`config.mk`:
```
export PLATFORM = ihp-sg13g2
export DESIGN_NAME = sync_clk_fast_to_slow_flat
export DESIGN_NICKNAME = d
export VERILOG_FILES = /design/src/rtl/sync_clk_fast_to_slow_if.sv /design/src/rtl/sync_clk_fast_to_slow.sv /design/src/flat_wrapper.sv
export SDC_FILE = /design/constraint.sdc
export NUM_CORES = 1
export LEC_CHECK = 0
export ABC_AREA = 0
export BUFFER_PORTS_ARGS = -buffer_cell sg13g2_buf_2
export CAP_MARGIN = 10
export CORE_AREA = 18 18 81 84
export DETAILED_ROUTE_END_ITERATION = 10
export DIE_AREA = 0 0 99 102
export MAX_ROUTING_LAYER = Metal4
export PLACE_DENSITY = 0.3
export SETUP_SLACK_MARGIN = 0.2
export SLEW_MARGIN = 20
export SYNTH_ARGS = -nofsm -noshare
export SYNTH_HDL_FRONTEND = slang
export SYNTH_SLANG_ARGS = --single-unit
```
`constraint.sdc`:
```
create_clock -name clk -period 0.8 [get_ports clk]
set_input_delay 0.16 -clock clk [delete_from_list [all_inputs] [get_ports clk]]
set_output_delay 0.16 -clock clk [all_outputs]
set_load 0.005 [all_outputs]
```
`src/rtl/sync_clk_fast_to_slow_if.sv`:
```
// Purpose: bundles the pulse-synchronizer request/response signals between a fast-side
//          requester (master) and the synchronizer (slave).
// Ports:   signal_in (master->slave) pulse request; signal_out, busy, drop (slave->master).
interface sync_clk_fast_to_slow_if;
  logic signal_in;   // fast-side pulse request
  logic signal_out;  // slow-side pulse, one slow period per accepted request
  logic busy;        // request in flight; new requests are rejected
  logic drop;        // one-cycle flag for a rejected request

  modport master (
    output signal_in,
    input  signal_out,
    input  busy,
    input  drop
  );

  modport slave (
    input  signal_in,
    output signal_out,
    output busy,
    output drop
  );
endinterface

```
`src/rtl/sync_clk_fast_to_slow.sv`:
```
// Purpose: toggle-based pulse transfer from the fast clk rate to a slow_en-qualified slow domain.
// Latency: signal_out rises on the SYNC_STAGES-th slow_en edge after acceptance; busy clears SYNC_STAGES clk after it falls.
// Backpressure: busy blocks new requests; a request seen while busy is rejected and flagged on drop for one cycle.
// Ports: clk, rst (sync, active high), slow_en (slow tick),
//        bus.slave: signal_in -> signal_out, busy, drop.
module sync_clk_fast_to_slow #(
  parameter int SYNC_STAGES = 2  // synchronizer depth in both directions, >= 2
) (
  input  logic                   clk,
  input  logic                   rst,
  input  logic                   slow_en,
  sync_clk_fast_to_slow_if.slave bus
);

  // Fast side state
  logic                   req_tgl_q,  req_tgl_d;
  logic [SYNC_STAGES-1:0] ack_sync_q, ack_sync_d;
  logic                   drop_q,     drop_d;

  // Slow side state (only advances on slow_en)
  logic [SYNC_STAGES-1:0] sync_q,      sync_d;
  logic                   slow_prev_q, slow_prev_d;

  logic busy;
  logic accept;

  // A request is outstanding until the slow side's acknowledge toggle has
  // travelled back through the fast-side synchronizer and matches req_tgl.
  assign busy   = req_tgl_q ^ ack_sync_q[SYNC_STAGES-1];
  assign accept = bus.signal_in & ~busy;

  always_comb begin
    req_tgl_d   = req_tgl_q ^ accept;
    drop_d      = bus.signal_in & busy;
    // ack_tgl is slow_prev: it flips exactly when the slow pulse ends, so busy
    // covers the whole slow-side pulse plus the return synchronization.
    ack_sync_d  = {ack_sync_q[SYNC_STAGES-2:0], slow_prev_q};

    sync_d      = sync_q;
    slow_prev_d = slow_prev_q;
    if (slow_en) begin
      sync_d      = {sync_q[SYNC_STAGES-2:0], req_tgl_q};
      slow_prev_d = sync_q[SYNC_STAGES-1];
    end
  end

  always_ff @(posedge clk) begin
    if (rst) begin
      req_tgl_q   <= 1'b0;
      ack_sync_q  <= '0;
      drop_q      <= 1'b0;
      sync_q      <= '0;
      slow_prev_q <= 1'b0;
    end else begin
      req_tgl_q   <= req_tgl_d;
      ack_sync_q  <= ack_sync_d;
      drop_q      <= drop_d;
      sync_q      <= sync_d;
      slow_prev_q <= slow_prev_d;
    end
  end

  // Edge detect on the synchronized toggle: high for one full slow period.
  assign bus.signal_out = sync_q[SYNC_STAGES-1] ^ slow_prev_q;
  assign bus.busy       = busy;
  assign bus.drop       = drop_q;

endmodule

```
`src/flat_wrapper.sv`:
```
// flat-port wrapper written by rule: the top's interface ports become plain ports
module sync_clk_fast_to_slow_flat 
#(
  parameter int SYNC_STAGES = 2                                                
)
  (clk, rst, slow_en, bus_signal_in, bus_signal_out, bus_busy, bus_drop);
  sync_clk_fast_to_slow_if bus_i ();
  input  logic clk;
  input  logic rst;
  input  logic slow_en;
  input wire logic [$bits(bus_i.signal_in)-1:0] bus_signal_in;
  output wire logic [$bits(bus_i.signal_out)-1:0] bus_signal_out;
  output wire logic [$bits(bus_i.busy)-1:0] bus_busy;
  output wire logic [$bits(bus_i.drop)-1:0] bus_drop;
  assign bus_i.signal_in = bus_signal_in;
  assign bus_signal_out = bus_i.signal_out;
  assign bus_busy = bus_i.busy;
  assign bus_drop = bus_i.drop;
  sync_clk_fast_to_slow #(.SYNC_STAGES(SYNC_STAGES)) u_core (.clk(clk), .rst(rst), .slow_en(slow_en), .bus(bus_i));
endmodule
```
==> impl_summary.log, run 1 <==
INFO  metric tritoncts_clock_tree = built
INFO  metric grt_use_metal3 = 0.0268
INFO  metric tap-cell-count = 0
INFO  metric timing.critical_path.depth = 2
INFO  metric critical_path.endpoint_type = output pin
INFO  metric grt_peak_use_layer = Metal2
INFO  metric post_synth.cell_area_avg = a little under 20 um2
INFO  metric path_cells = xor2_1 > buf_2
INFO  metric cts-buffers-inserted = 3
INFO  metric postRouteAntennaNets = 0
INFO  metric critical_path.slowest_cell = sg13g2_dfrbpq_2
INFO  metric kind_of_launch_point_of_the_worst_setup_path = register
INFO  metric switchingPower = between 100 and 150 uW
INFO  metric yosysSeqAreaShare = 0.663
INFO  metric x_dimension_of_the_die = 99 um
INFO  metric crit_arrival = between 0.5 and 0.6 ns
INFO  metric power.sequential.fraction = 0.704
INFO  metric timing.critical_path.max_delay_family = flip-flops
INFO  metric avgRoutedWirePerCell = roughly 18 um
INFO  metric worst-r2r-cell-count = 5
INFO  metric regToRegSetupSlack = 0.09 ns
INFO  metric comb_power_share = 0.056
INFO  metric fanout_violations = 0
INFO  metric post-route-util = 0.174
INFO  metric count_of_synthesis_stage_warnings_from_yosys = 1
INFO  metric finalWeightedCongestion = 0.554
INFO  metric num_io_pins = 7
INFO  metric drive_above_1_share = 0.271
INFO  metric synthesis.area = slightly above 500 um2
INFO  metric max_freq = about 1.4 GHz
INFO  metric post_synth_inst_count = 26
INFO  metric grt.metal2_usage = 0.0291
INFO  metric critical_path_class = reg2out
INFO  metric grt_pass1_vias = between 200 and 250
INFO  metric yosys_register_bits = 7
INFO  metric antenna_violations_before_repair = 0
INFO  metric rsz0062_at_grt = true
INFO  metric grt_use_total = 0.0193
INFO  metric synth_area_leader_cell = sg13g2_dfrbpq_1
INFO  metric coreArea = approximately 4000 um2
INFO  metric synth_area_leaders = sg13g2_dfrbpq_1 66%, sg13g2_xor2_1 5.6%, sg13g2_a21oi_1 5.3%
INFO  metric globalRoutemetal4Util = 0
INFO  metric fin_worst_hold_slack = between 0.15 and 0.2 ns
INFO  metric max_slew_violation_total_from_the_final_report = 0
INFO  metric pin_count_of_the_biggest_net_entering_global_routing = 8
INFO  metric crit_path_max_fanout = 2
INFO  metric min_period_over_period = 0.912
INFO  metric power_switching_share = 0.158
INFO  metric timing.final.hold_violations = 0
INFO  metric finalPower = roughly 690 uW
INFO  metric irDropWorstVdd = around 2.4 mV
INFO  metric class_of_the_worst_hold_path = in2reg
INFO  metric postSynth.topFlopCell = sg13g2_dfrbpq_1
INFO  metric status = finished, final reports clean
INFO  metric cp_slowest_stage_delay = 0.20 ns
INFO  metric setup_violations = 0
INFO  metric grt_pass1_wl = approximately 1.4 mm
INFO  metric syn2layout_area_growth = 35.1%
INFO  metric cp_data_required_time = 0.64 ns
INFO  metric drt_first_iter_violations = 5
INFO  metric maxCapViolations = 0
INFO  metric detailroute.via_count = between 150 and 200
INFO  metric yosys.area.top_type_share = 0.663
INFO  metric fill_cells = approximately 300
INFO  metric route.detailed.drc = 0
INFO  metric cts_max_path_buffers = 2
INFO  metric internal_power_contribution = 582 uW
INFO  metric worst_slew_pin_slew = about 0.089 ns
INFO  metric cts_sinks = 7
INFO  metric finalWirelength = between 800 and 900 um
INFO  metric grt_overflow = 0
INFO  metric port_buffers = 6
INFO  metric placementRows = 17
INFO  metric final.min_clock_period = ~0.73 ns
INFO  metric detail_route.vias_per_cell = between 4 and 5
INFO  metric antennaDiodeCount = 0
INFO  metric htreeDepth = 1
INFO  metric min_delay_path_depth = 2
INFO  metric synth.cells.most_frequent = 7 x sg13g2_dfrbpq_1, 3 x sg13g2_a21oi_1, 3 x sg13g2_nand2_1, 3 x sg13g2_nand2b_1, 3 x sg13g2_nor2b_1
INFO  metric clk-insertion-delay-late = 0.15 ns
INFO  metric crit_buf_inv = 1
INFO  metric ctsRootBufferMaster = sg13g2_buf_2
INFO  metric power.clock.fraction = 0.240
INFO  metric tns = 0 ns
INFO  metric yosys.cell_count.top_type = sg13g2_dfrbpq_1
INFO  metric leakage = 207 nW
INFO  metric fin_skew = about 0.00062 ns
INFO  metric die_y = 102 um
INFO  metric final_net_count = 53
INFO  metric synth.distinct_cells = 10
INFO  metric clk_pin_slew = 0.05 ns
INFO  metric initial_core_utilization = 0.129
INFO  metric max_slew_margin = 0.965
INFO  metric die_area = about 10000 um2
INFO  metric drtPass1Iterations = 2
INFO  metric power.density = 990 nW/um2
## flip-flops by register name, indices dropped and copies added, names as in the netlist
register            cells
u_core.bus.drop         1
u_core.sync_q           2
u_core.slow_prev_q      1
u_core.req_tgl_q        1
u_core.ack_sync_q       2
## cell type report
type | instances | area, um2 | area share
Sequential cell | 7 | 350 | 0.501
Multi-Input combinational cell | 18 | 167 | 0.239
Timing Repair Buffer | 12 | 98.0 | 0.140
Tie cell | 7 | 50.8 | 0.0727
Clock buffer | 3 | 27.2 | 0.0390
Clock inverter | 1 | 5.44 | 0.00779
## layout by cell type (no fill, tap or decap)
cell / netlist / final
sg13g2_nor3_1: 1 / 1
sg13g2_inv_1: 0 / 1
sg13g2_buf_1: 0 / 6
sg13g2_and2_1: 2 / 2
sg13g2_nor2_1: 1 / 1
sg13g2_buf_2: 0 / 9
sg13g2_nand2_1: 3 / 3
sg13g2_dfrbpq_1: 7 / 3
sg13g2_tiehi: 1 / 7
sg13g2_dfrbpq_2: 0 / 4
sg13g2_xor2_1: 2 / 2
sg13g2_a21oi_1: 3 / 3
sg13g2_nand2b_1: 3 / 3
sg13g2_nor2b_1: 3 / 3
## layer usage
layer / vias to the layer above / wire, um
Metal1: 126 / -
Metal2: 72 / 442
Metal3: 0 / 438
Metal4: 0 / 0
Metal5: - / 0
## power groups by stage
stage               clock network [mW]  logic [mW]  registers (mW)
detailed placement                   0      0.0322           0.492
CTS                              0.175      0.0394           0.486
finish                           0.166      0.0388           0.487
global route                     0.194      0.0443           0.486
floorplan                            0      0.0151           0.492
global placement                     0      0.0326           0.492
## kinds of logic (layout without fill, tap and decap cells)
logic type	after synthesis	in the layout	synth area share
AO/OA/AOI/OAI	3	3	0.0526
XOR/XNOR	2	2	0.0561
buffers and inverters	0	16	0
flip-flops	7	7	0.663
other	1	7	0.0140
AND/OR/NAND/NOR	13	13	0.214
## worst paths after layout
kind                              from                    to
setup / recovery  u_core.ack_sync_q[1]              bus_busy
setup reg to reg  u_core.ack_sync_q[1]       u_core.bus.drop
hold / removal                     rst  u_core.ack_sync_q[0]
hold reg to reg   u_core.ack_sync_q[0]  u_core.ack_sync_q[1]
## repair_timing
item	CTS	global route
endpoints found under the setup margin	2	3
hold buffers	0	0
hold endpoints to repair	0	0
pin swaps	2	1
resized for setup	4	0
setup buffers	6	0
## worst reg2reg max path: stages, from the launching register on
cell	delay (ns)
sg13g2_dfrbpq_2	0.20
sg13g2_xor2_1	0.12
sg13g2_buf_1	0.09
sg13g2_buf_1	0.06
sg13g2_buf_1	0.06
sg13g2_and2_1	0.08
## metrics by stage
step | setup WS, ns | cell area, um2 | cells
final | 0.0706 | 699 | 48
after global routing | 0.0162 | 699 | 48
after CTS | 0.0578 | 699 | 48
after detailed placement | 0.213 | 615 | 38
after global placement | 0.226 | 615 | 38
after floorplan | 0.276 | 561 | 32
No activity file was read; power rests on OpenSTA's default activity.
==> inputs of run 2 (changes only) <==
--- a/config.mk
+++ b/config.mk
@@ -5,7 +5,7 @@
 export SDC_FILE = /design/constraint.sdc
 export NUM_CORES = 1
 export LEC_CHECK = 0
-export ABC_AREA = 0
+export ABC_AREA = 1
 export BUFFER_PORTS_ARGS = -buffer_cell sg13g2_buf_2
 export CAP_MARGIN = 10
 export CORE_AREA = 18 18 81 84
==> impl_summary.log, run 2 <==
INFO  metric cp_data_required_time = approximately 0.64 ns
INFO  metric cp-endpoint = bus_busy
INFO  metric yosys_register_bits = 7
INFO  metric grt_pass1_wl = ~1.3 mm
INFO  metric crit_arrival = between 0.5 and 0.6 ns
INFO  metric layout.cells.most_common_list = 9 x sg13g2_buf_2, 8 x sg13g2_nor2_1, 7 x sg13g2_tiehi
INFO  metric synth_area_leaders = sg13g2_dfrbpq_1 65%, sg13g2_nor2_1 11%, sg13g2_nor3_1 6.8%
INFO  metric port_buffers = 6
INFO  metric tritoncts_clock_tree = built
INFO  metric die_area = 10100 um2
INFO  metric synth.distinct_cells = 11
INFO  metric final_net_count = between 50 and 60
INFO  metric postRouteAntennaNets = 0
INFO  metric worst_r2r_end = u_core.bus.drop
INFO  metric regToRegSetupSlack = ~0.26 ns
INFO  metric max_slew_violation_total_from_the_final_report = 0
INFO  metric power.density = 1020 nW/um2
INFO  metric rsz0062_at_grt = true
INFO  metric fanout_violations = 0
INFO  metric max_slew_margin = 0.964
INFO  metric num_io_pins = 7
INFO  metric cp_slowest_stage_delay = approximately 0.2 ns
INFO  metric hpwlAfterDp = 634 um
INFO  metric class_of_the_worst_hold_path = in2reg
INFO  metric worst-r2r-cell-count = 3
INFO  metric leakage = between 200 and 250 nW
INFO  metric count_of_synthesis_stage_warnings_from_yosys = 1
INFO  metric detailroute.via_count = ~200
INFO  metric critical_path_class = reg2out
INFO  metric kind_of_launch_point_of_the_worst_setup_path = register
INFO  metric path_cells = xnor2_1 > inv_1 > buf_2
INFO  metric grt_use_total = 0.0194
INFO  metric finalWirelength = between 800 and 900 um
INFO  metric finalWeightedCongestion = 0.554
INFO  metric x_dimension_of_the_die = 99 um
INFO  metric drt_first_iter_violations = 17
INFO  metric cts_max_path_buffers = 2
INFO  metric yosys.cell_count.top_type = sg13g2_nor2_1
INFO  metric avgRoutedWirePerCell = approximately 17 um
INFO  metric area.sequential = ~350 um2
INFO  metric fill_cells = 299
INFO  metric post_synth.cell_area_avg = 18.3 um2
INFO  metric drive_above_1_share = 0.306
INFO  metric placementRows = 17
INFO  metric ctsRootBufferMaster = sg13g2_buf_2
INFO  metric critical_path.slowest_cell = sg13g2_dfrbpq_2
INFO  metric irDropWorstVdd = a little under 4 mV
INFO  metric route.detailed.drc = 0
INFO  metric postSynth.topFlopCell = sg13g2_dfrbpq_1
INFO  metric yosys.area.top_type_share = 0.647
INFO  metric syn2layout_area_growth = 32.9%
INFO  metric setup_violations = 0
INFO  metric synth_area_leader_cell = sg13g2_dfrbpq_1
INFO  metric maxCapViolations = 0
INFO  metric clk_pin_slew = approximately 0.05 ns
INFO  metric timing.final.hold_violations = 0
INFO  metric fin_worst_hold_slack = between 0.15 and 0.2 ns
INFO  metric clk-insertion-delay-late = 0.15 ns
INFO  metric die_y = approximately 100 um
INFO  metric synthesis.area = ~530 um2
INFO  metric min_period_over_period = 0.915
INFO  metric tns = 0 ns
INFO  metric status = finished, final reports clean
INFO  metric htreeDepth = 1
INFO  metric antenna_violations_before_repair = 0
INFO  metric max_freq = 1.37 GHz
INFO  metric largest_registers = u_core.ack_sync_q x2, u_core.sync_q x2
INFO  metric final.min_clock_period = roughly 0.73 ns
INFO  metric synth.cells.most_frequent = 8 x sg13g2_nor2_1, 7 x sg13g2_dfrbpq_1, 4 x sg13g2_nor3_1, 2 x sg13g2_inv_1, 2 x sg13g2_nor2b_1
INFO  metric detail_route.vias_per_cell = between 4 and 5
INFO  metric coreArea = 4010 um2
INFO  metric multiInputGateArea = about 170 um2
INFO  metric worstSetupStartpoint = u_core.ack_sync_q[1]
INFO  metric pin_count_of_the_biggest_net_entering_global_routing = 8
INFO  metric initial_core_utilization = 0.132
INFO  metric worst_slew_pin_slew = 0.0897 ns
INFO  metric cts-buffers-inserted = 3
INFO  metric r2r_start = u_core.ack_sync_q[1]
INFO  metric cts_sinks = 7
INFO  metric most_common_library_cell_in_the_layout_ignoring_fill_and_taps = sg13g2_buf_2
INFO  metric drtPass1Iterations = 4
INFO  metric post_synth_inst_count = 29
INFO  metric yosysSeqAreaShare = 0.647
INFO  metric fin_skew = 0.000252 ns
INFO  metric crit_path_max_fanout = 2
INFO  metric critical_path.endpoint_type = output pin
INFO  metric grt_overflow = 0
INFO  metric antennaDiodeCount = 0
INFO  metric tap-cell-count = 0
INFO  metric grt_pass1_vias = about 220
run 2: cell types whose count changed after synthesis, moves of 2 or more:
cell | before | now
sg13g2_nand2_1 | 3 | 1
sg13g2_nand2b_1 | 3 | 1
sg13g2_and2_1 | 2 | 0
sg13g2_inv_1 | 0 | 2
sg13g2_nor3_1 | 1 | 4
sg13g2_nor2_1 | 1 | 8
sg13g2_a21oi_1 | 3 | 0
run 2: worst min path at each step:
stage,start,endpoint,cells past startpoint
global route,bus_signal_in,u_core.bus.drop,3
detailed placement,u_core.ack_sync_q[0],u_core.ack_sync_q[1],1
finish,bus_signal_in,u_core.bus.drop,3
floorplan,rst,u_core.ack_sync_q[0],1
CTS,bus_signal_in,u_core.bus.drop,3
global placement,u_core.ack_sync_q[0],u_core.ack_sync_q[1],1
run 2: layout make-up:
class	instances	share of cell area
repair buffers	10	0.119
flip-flops and latches	7	0.497
clock buffers	3	0.0387
multi-input cells	18	0.235
tie cells	7	0.0722
clock inverters	1	0.00773
inverters	3	0.0309
run 2: critical path, delay by kind of cell (launching register included):
family | cells | cell delay [ns]
xor+xnor | 1 | 0.10
buf+inv | 2 | 0.11
flops | 1 | 0.20
run 2: per-layer routing:
metal   up-vias  share of wire  wire, um  global-route usage
Metal5        -              0         0                   -
Metal4        0         0.0023         2                   0
Metal3        2           0.50       426              0.0268
Metal2       73           0.50       424              0.0296
Metal1      127              -         -                   -
run 2: cells by family (layout without fill, tap and decap cells):
| logic type | after synthesis | after routing | share of synthesized area |
|---|---|---|---|
| other | 1 | 7 | 0.0137 |
| DFF | 7 | 7 | 0.647 |
| buffers and inverters | 3 | 17 | 0.0411 |
| xor gates and xnor gates | 2 | 2 | 0.0548 |
| and+or+nand+nor | 16 | 16 | 0.243 |
run 2: metrics by stage:
stage / power (mW) / std cells / utilization / cell area, um2 / worst slack, ns
6_report: 0.719 / 49 / 0.176 / 704 / 0.0682
5_1_grt: 0.758 / 49 / 0.176 / 704 / 0.0108
4_1_cts: 0.725 / 48 / 0.172 / 689 / 0.0594
3_5_place_dp: 0.552 / 41 / 0.157 / 628 / 0.209
3_3_place_gp: 0.553 / 41 / 0.157 / 628 / 0.223
2_1_floorplan: 0.528 / 35 / - / 573 / 0.309
run 2: what timing repair did:
| action | CTS | global route |
|---|---|---|
| hold buffers | 0 | 0 |
| setup endpoints to repair | 2 | 3 |
| pin swaps | 0 | 2 |
| setup buffers | 3 | 1 |
| resized for setup | 4 | 1 |
| gates cloned | 0 | 0 |
run 2: where the power goes:
| part | switching (mW) | internal [mW] |
|---|---|---|
| clock network | 0.0855 | 0.0779 |
| logic | 0.0268 | 0.0276 |
| registers | 0.00496 | 0.496 |
==> inputs of run 3 (changes only) <==
--- a/config.mk
+++ b/config.mk
@@ -11,7 +11,6 @@
 export CORE_AREA = 18 18 81 84
 export DETAILED_ROUTE_END_ITERATION = 10
 export DIE_AREA = 0 0 99 102
-export MAX_ROUTING_LAYER = Metal4
 export PLACE_DENSITY = 0.3
 export SETUP_SLACK_MARGIN = 0.2
 export SLEW_MARGIN = 20
==> impl_summary.log, run 3 (synthesis results as in run 2) <==
INFO  metric status = finished, final reports clean
INFO  metric irDropWorstVdd = approximately 4 mV
INFO  metric fill_cells = approximately 300
INFO  metric grt_use_total = 0.0141
INFO  metric htreeDepth = 1
INFO  metric crit_arrival = around 0.57 ns
INFO  metric route.detailed.drc = 0
INFO  metric cts_sinks = 7
INFO  metric clk_pin_slew = 0.05 ns
INFO  metric most_common_library_cell_in_the_layout_ignoring_fill_and_taps = sg13g2_buf_2
INFO  metric syn2layout_area_growth = 32.9%
INFO  metric finalWirelength = ~850 um
INFO  metric largest_registers = u_core.ack_sync_q x2, u_core.sync_q x2
INFO  metric rsz0062_at_grt = true
INFO  metric grt_pass1_vias = 220
INFO  metric regToRegSetupSlack = approximately 0.23 ns
INFO  metric ctsRootBufferMaster = sg13g2_buf_2
INFO  metric worst-r2r-cell-count = 3
INFO  metric detail_route.vias_per_cell = roughly 4.2
INFO  metric postPlaceCellArea = roughly 630 um2
INFO  metric drt_first_iter_violations = 16
INFO  metric hp-start = bus_signal_in
INFO  metric num_io_pins = 7
INFO  metric max_freq = about 1.4 GHz
INFO  metric postRouteAntennaNets = 0
INFO  metric antenna_violations_before_repair = 0
INFO  metric tns = 0 ns
INFO  metric tritoncts_clock_tree = built
INFO  metric die_y = ~100 um
INFO  metric finalWeightedCongestion = around 0.45
INFO  metric grt_overflow = 0
INFO  metric setup_violations = 0
INFO  metric drive_above_1_share = 0.306
INFO  metric antennaDiodeCount = 0
INFO  metric min_delay_path_depth = 3
INFO  metric r2r_start = u_core.req_tgl_q
INFO  metric coreArea = around 4000 um2
INFO  metric min_period_over_period = 0.910
INFO  metric layout.cells.most_common_list = 9 x sg13g2_buf_2, 8 x sg13g2_nor2_1, 7 x sg13g2_tiehi
INFO  metric cts-buffers-inserted = 3
INFO  metric clk-insertion-delay-late = roughly 0.15 ns
INFO  metric area.sequential = approximately 350 um2
INFO  metric critical_path.endpoint_type = output pin
INFO  metric die_area = between 10000 and 15000 um2
INFO  metric power.density = between 1000 and 1500 nW/um2
INFO  metric kind_of_launch_point_of_the_worst_setup_path = register
INFO  metric worst_r2r_end = u_core.req_tgl_q
INFO  metric cp_data_required_time = 0.64 ns
INFO  metric hpwlAfterDp = approximately 630 um
INFO  metric final.min_clock_period = between 0.7 and 0.8 ns
INFO  metric avgRoutedWirePerCell = between 15 and 20 um
INFO  metric multiInputGateArea = roughly 170 um2
INFO  metric tap-cell-count = 0
INFO  metric critical_path_class = reg2out
INFO  metric max_slew_margin = 0.958
INFO  metric cts_max_path_buffers = 2
INFO  metric leakage = 207 nW
INFO  metric placementRows = 17
INFO  metric crit_path_max_fanout = 2
INFO  metric detailroute.via_count = 204
INFO  metric final_cell_area = about 700 um2
INFO  metric x_dimension_of_the_die = roughly 100 um
INFO  metric finalPower = about 700 uW
INFO  metric max_slew_violation_total_from_the_final_report = 0
INFO  metric drtPass1Iterations = 4
INFO  metric worst_slew_pin_slew = ~0.10 ns
INFO  metric class_of_the_worst_hold_path = in2reg
INFO  metric grt_pass1_wl = approximately 1.3 mm
INFO  metric port_buffers = 6
INFO  metric min_delay_worst_endpoint = u_core.bus.drop
INFO  metric timing.final.hold_violations = 0
INFO  metric fanout_violations = 0
INFO  metric final_net_count = 54
INFO  metric initial_core_utilization = 0.132
INFO  metric pin_count_of_the_biggest_net_entering_global_routing = 8
INFO  metric fin_skew = about 0.0011 ns
INFO  metric maxCapViolations = 0
## run 3: cell counts in the layout (fill, tap and decap cells not counted)
Identical to the previous run, type by type.
## run 3: area by class of cell
cell class / instances / area share
clock inverter: 1 / 0.00773
multi-input combinational: 18 / 0.235
timing repair buffer: 10 / 0.119
sequential: 7 / 0.497
tie: 7 / 0.0722
inverter: 3 / 0.0309
clock buffer: 3 / 0.0387
## run 3: repair_timing
action                                  in CTS  in global routing
pin swaps                                    0                  2
hold buffers                                 0                  0
endpoints found under the setup margin       2                  3
setup buffers                                3                  1
gates resized for setup                      4                  1
## run 3: per-stage QoR
stage          setup WS (ns)  instances  hold WS, ns   util
3_3_place_gp           0.223         41        0.250  0.157
6_report              0.0722         49        0.175  0.176
3_5_place_dp           0.209         41        0.250  0.157
2_1_floorplan          0.309         35        0.213      -
4_1_cts               0.0594         48        0.170  0.172
5_1_grt               0.0108         49        0.172  0.176
## run 3: critical path, stage by stage (launching register included)
cell and delay (ns):
sg13g2_dfrbpq_2 0.20, sg13g2_xnor2_1 0.10, sg13g2_inv_1 0.04, sg13g2_buf_2 0.07
## run 3: how the worst max path moves through the flow
stage / cells after the start / slack [ns] / endpoint / start
detailed placement: 3 / 0.21 / bus_busy / u_core.req_tgl_q
global route: 3 / 0.01 / bus_busy / u_core.ack_sync_q[1]
global placement: 3 / 0.22 / bus_busy / u_core.req_tgl_q
finish: 3 / 0.07 / bus_busy / u_core.ack_sync_q[1]
floorplan: 2 / 0.31 / bus_busy / u_core.req_tgl_q
CTS: 3 / 0.06 / bus_busy / u_core.ack_sync_q[1]
## run 3: power by group
group,internal [mW],switching [mW],total [mW]
clock network,0.0778,0.0842,0.162
registers,0.496,0.00495,0.501
logic,0.0277,0.0273,0.0549
total,0.601,0.116,0.718
## run 3: routing by layer
metal,global-route usage,wire length [um],vias to the layer above
Metal4,0,14,0
Metal1,-,-,127
Metal5,0,0,-
Metal2,0.0296,411,72
Metal3,0.0268,421,5
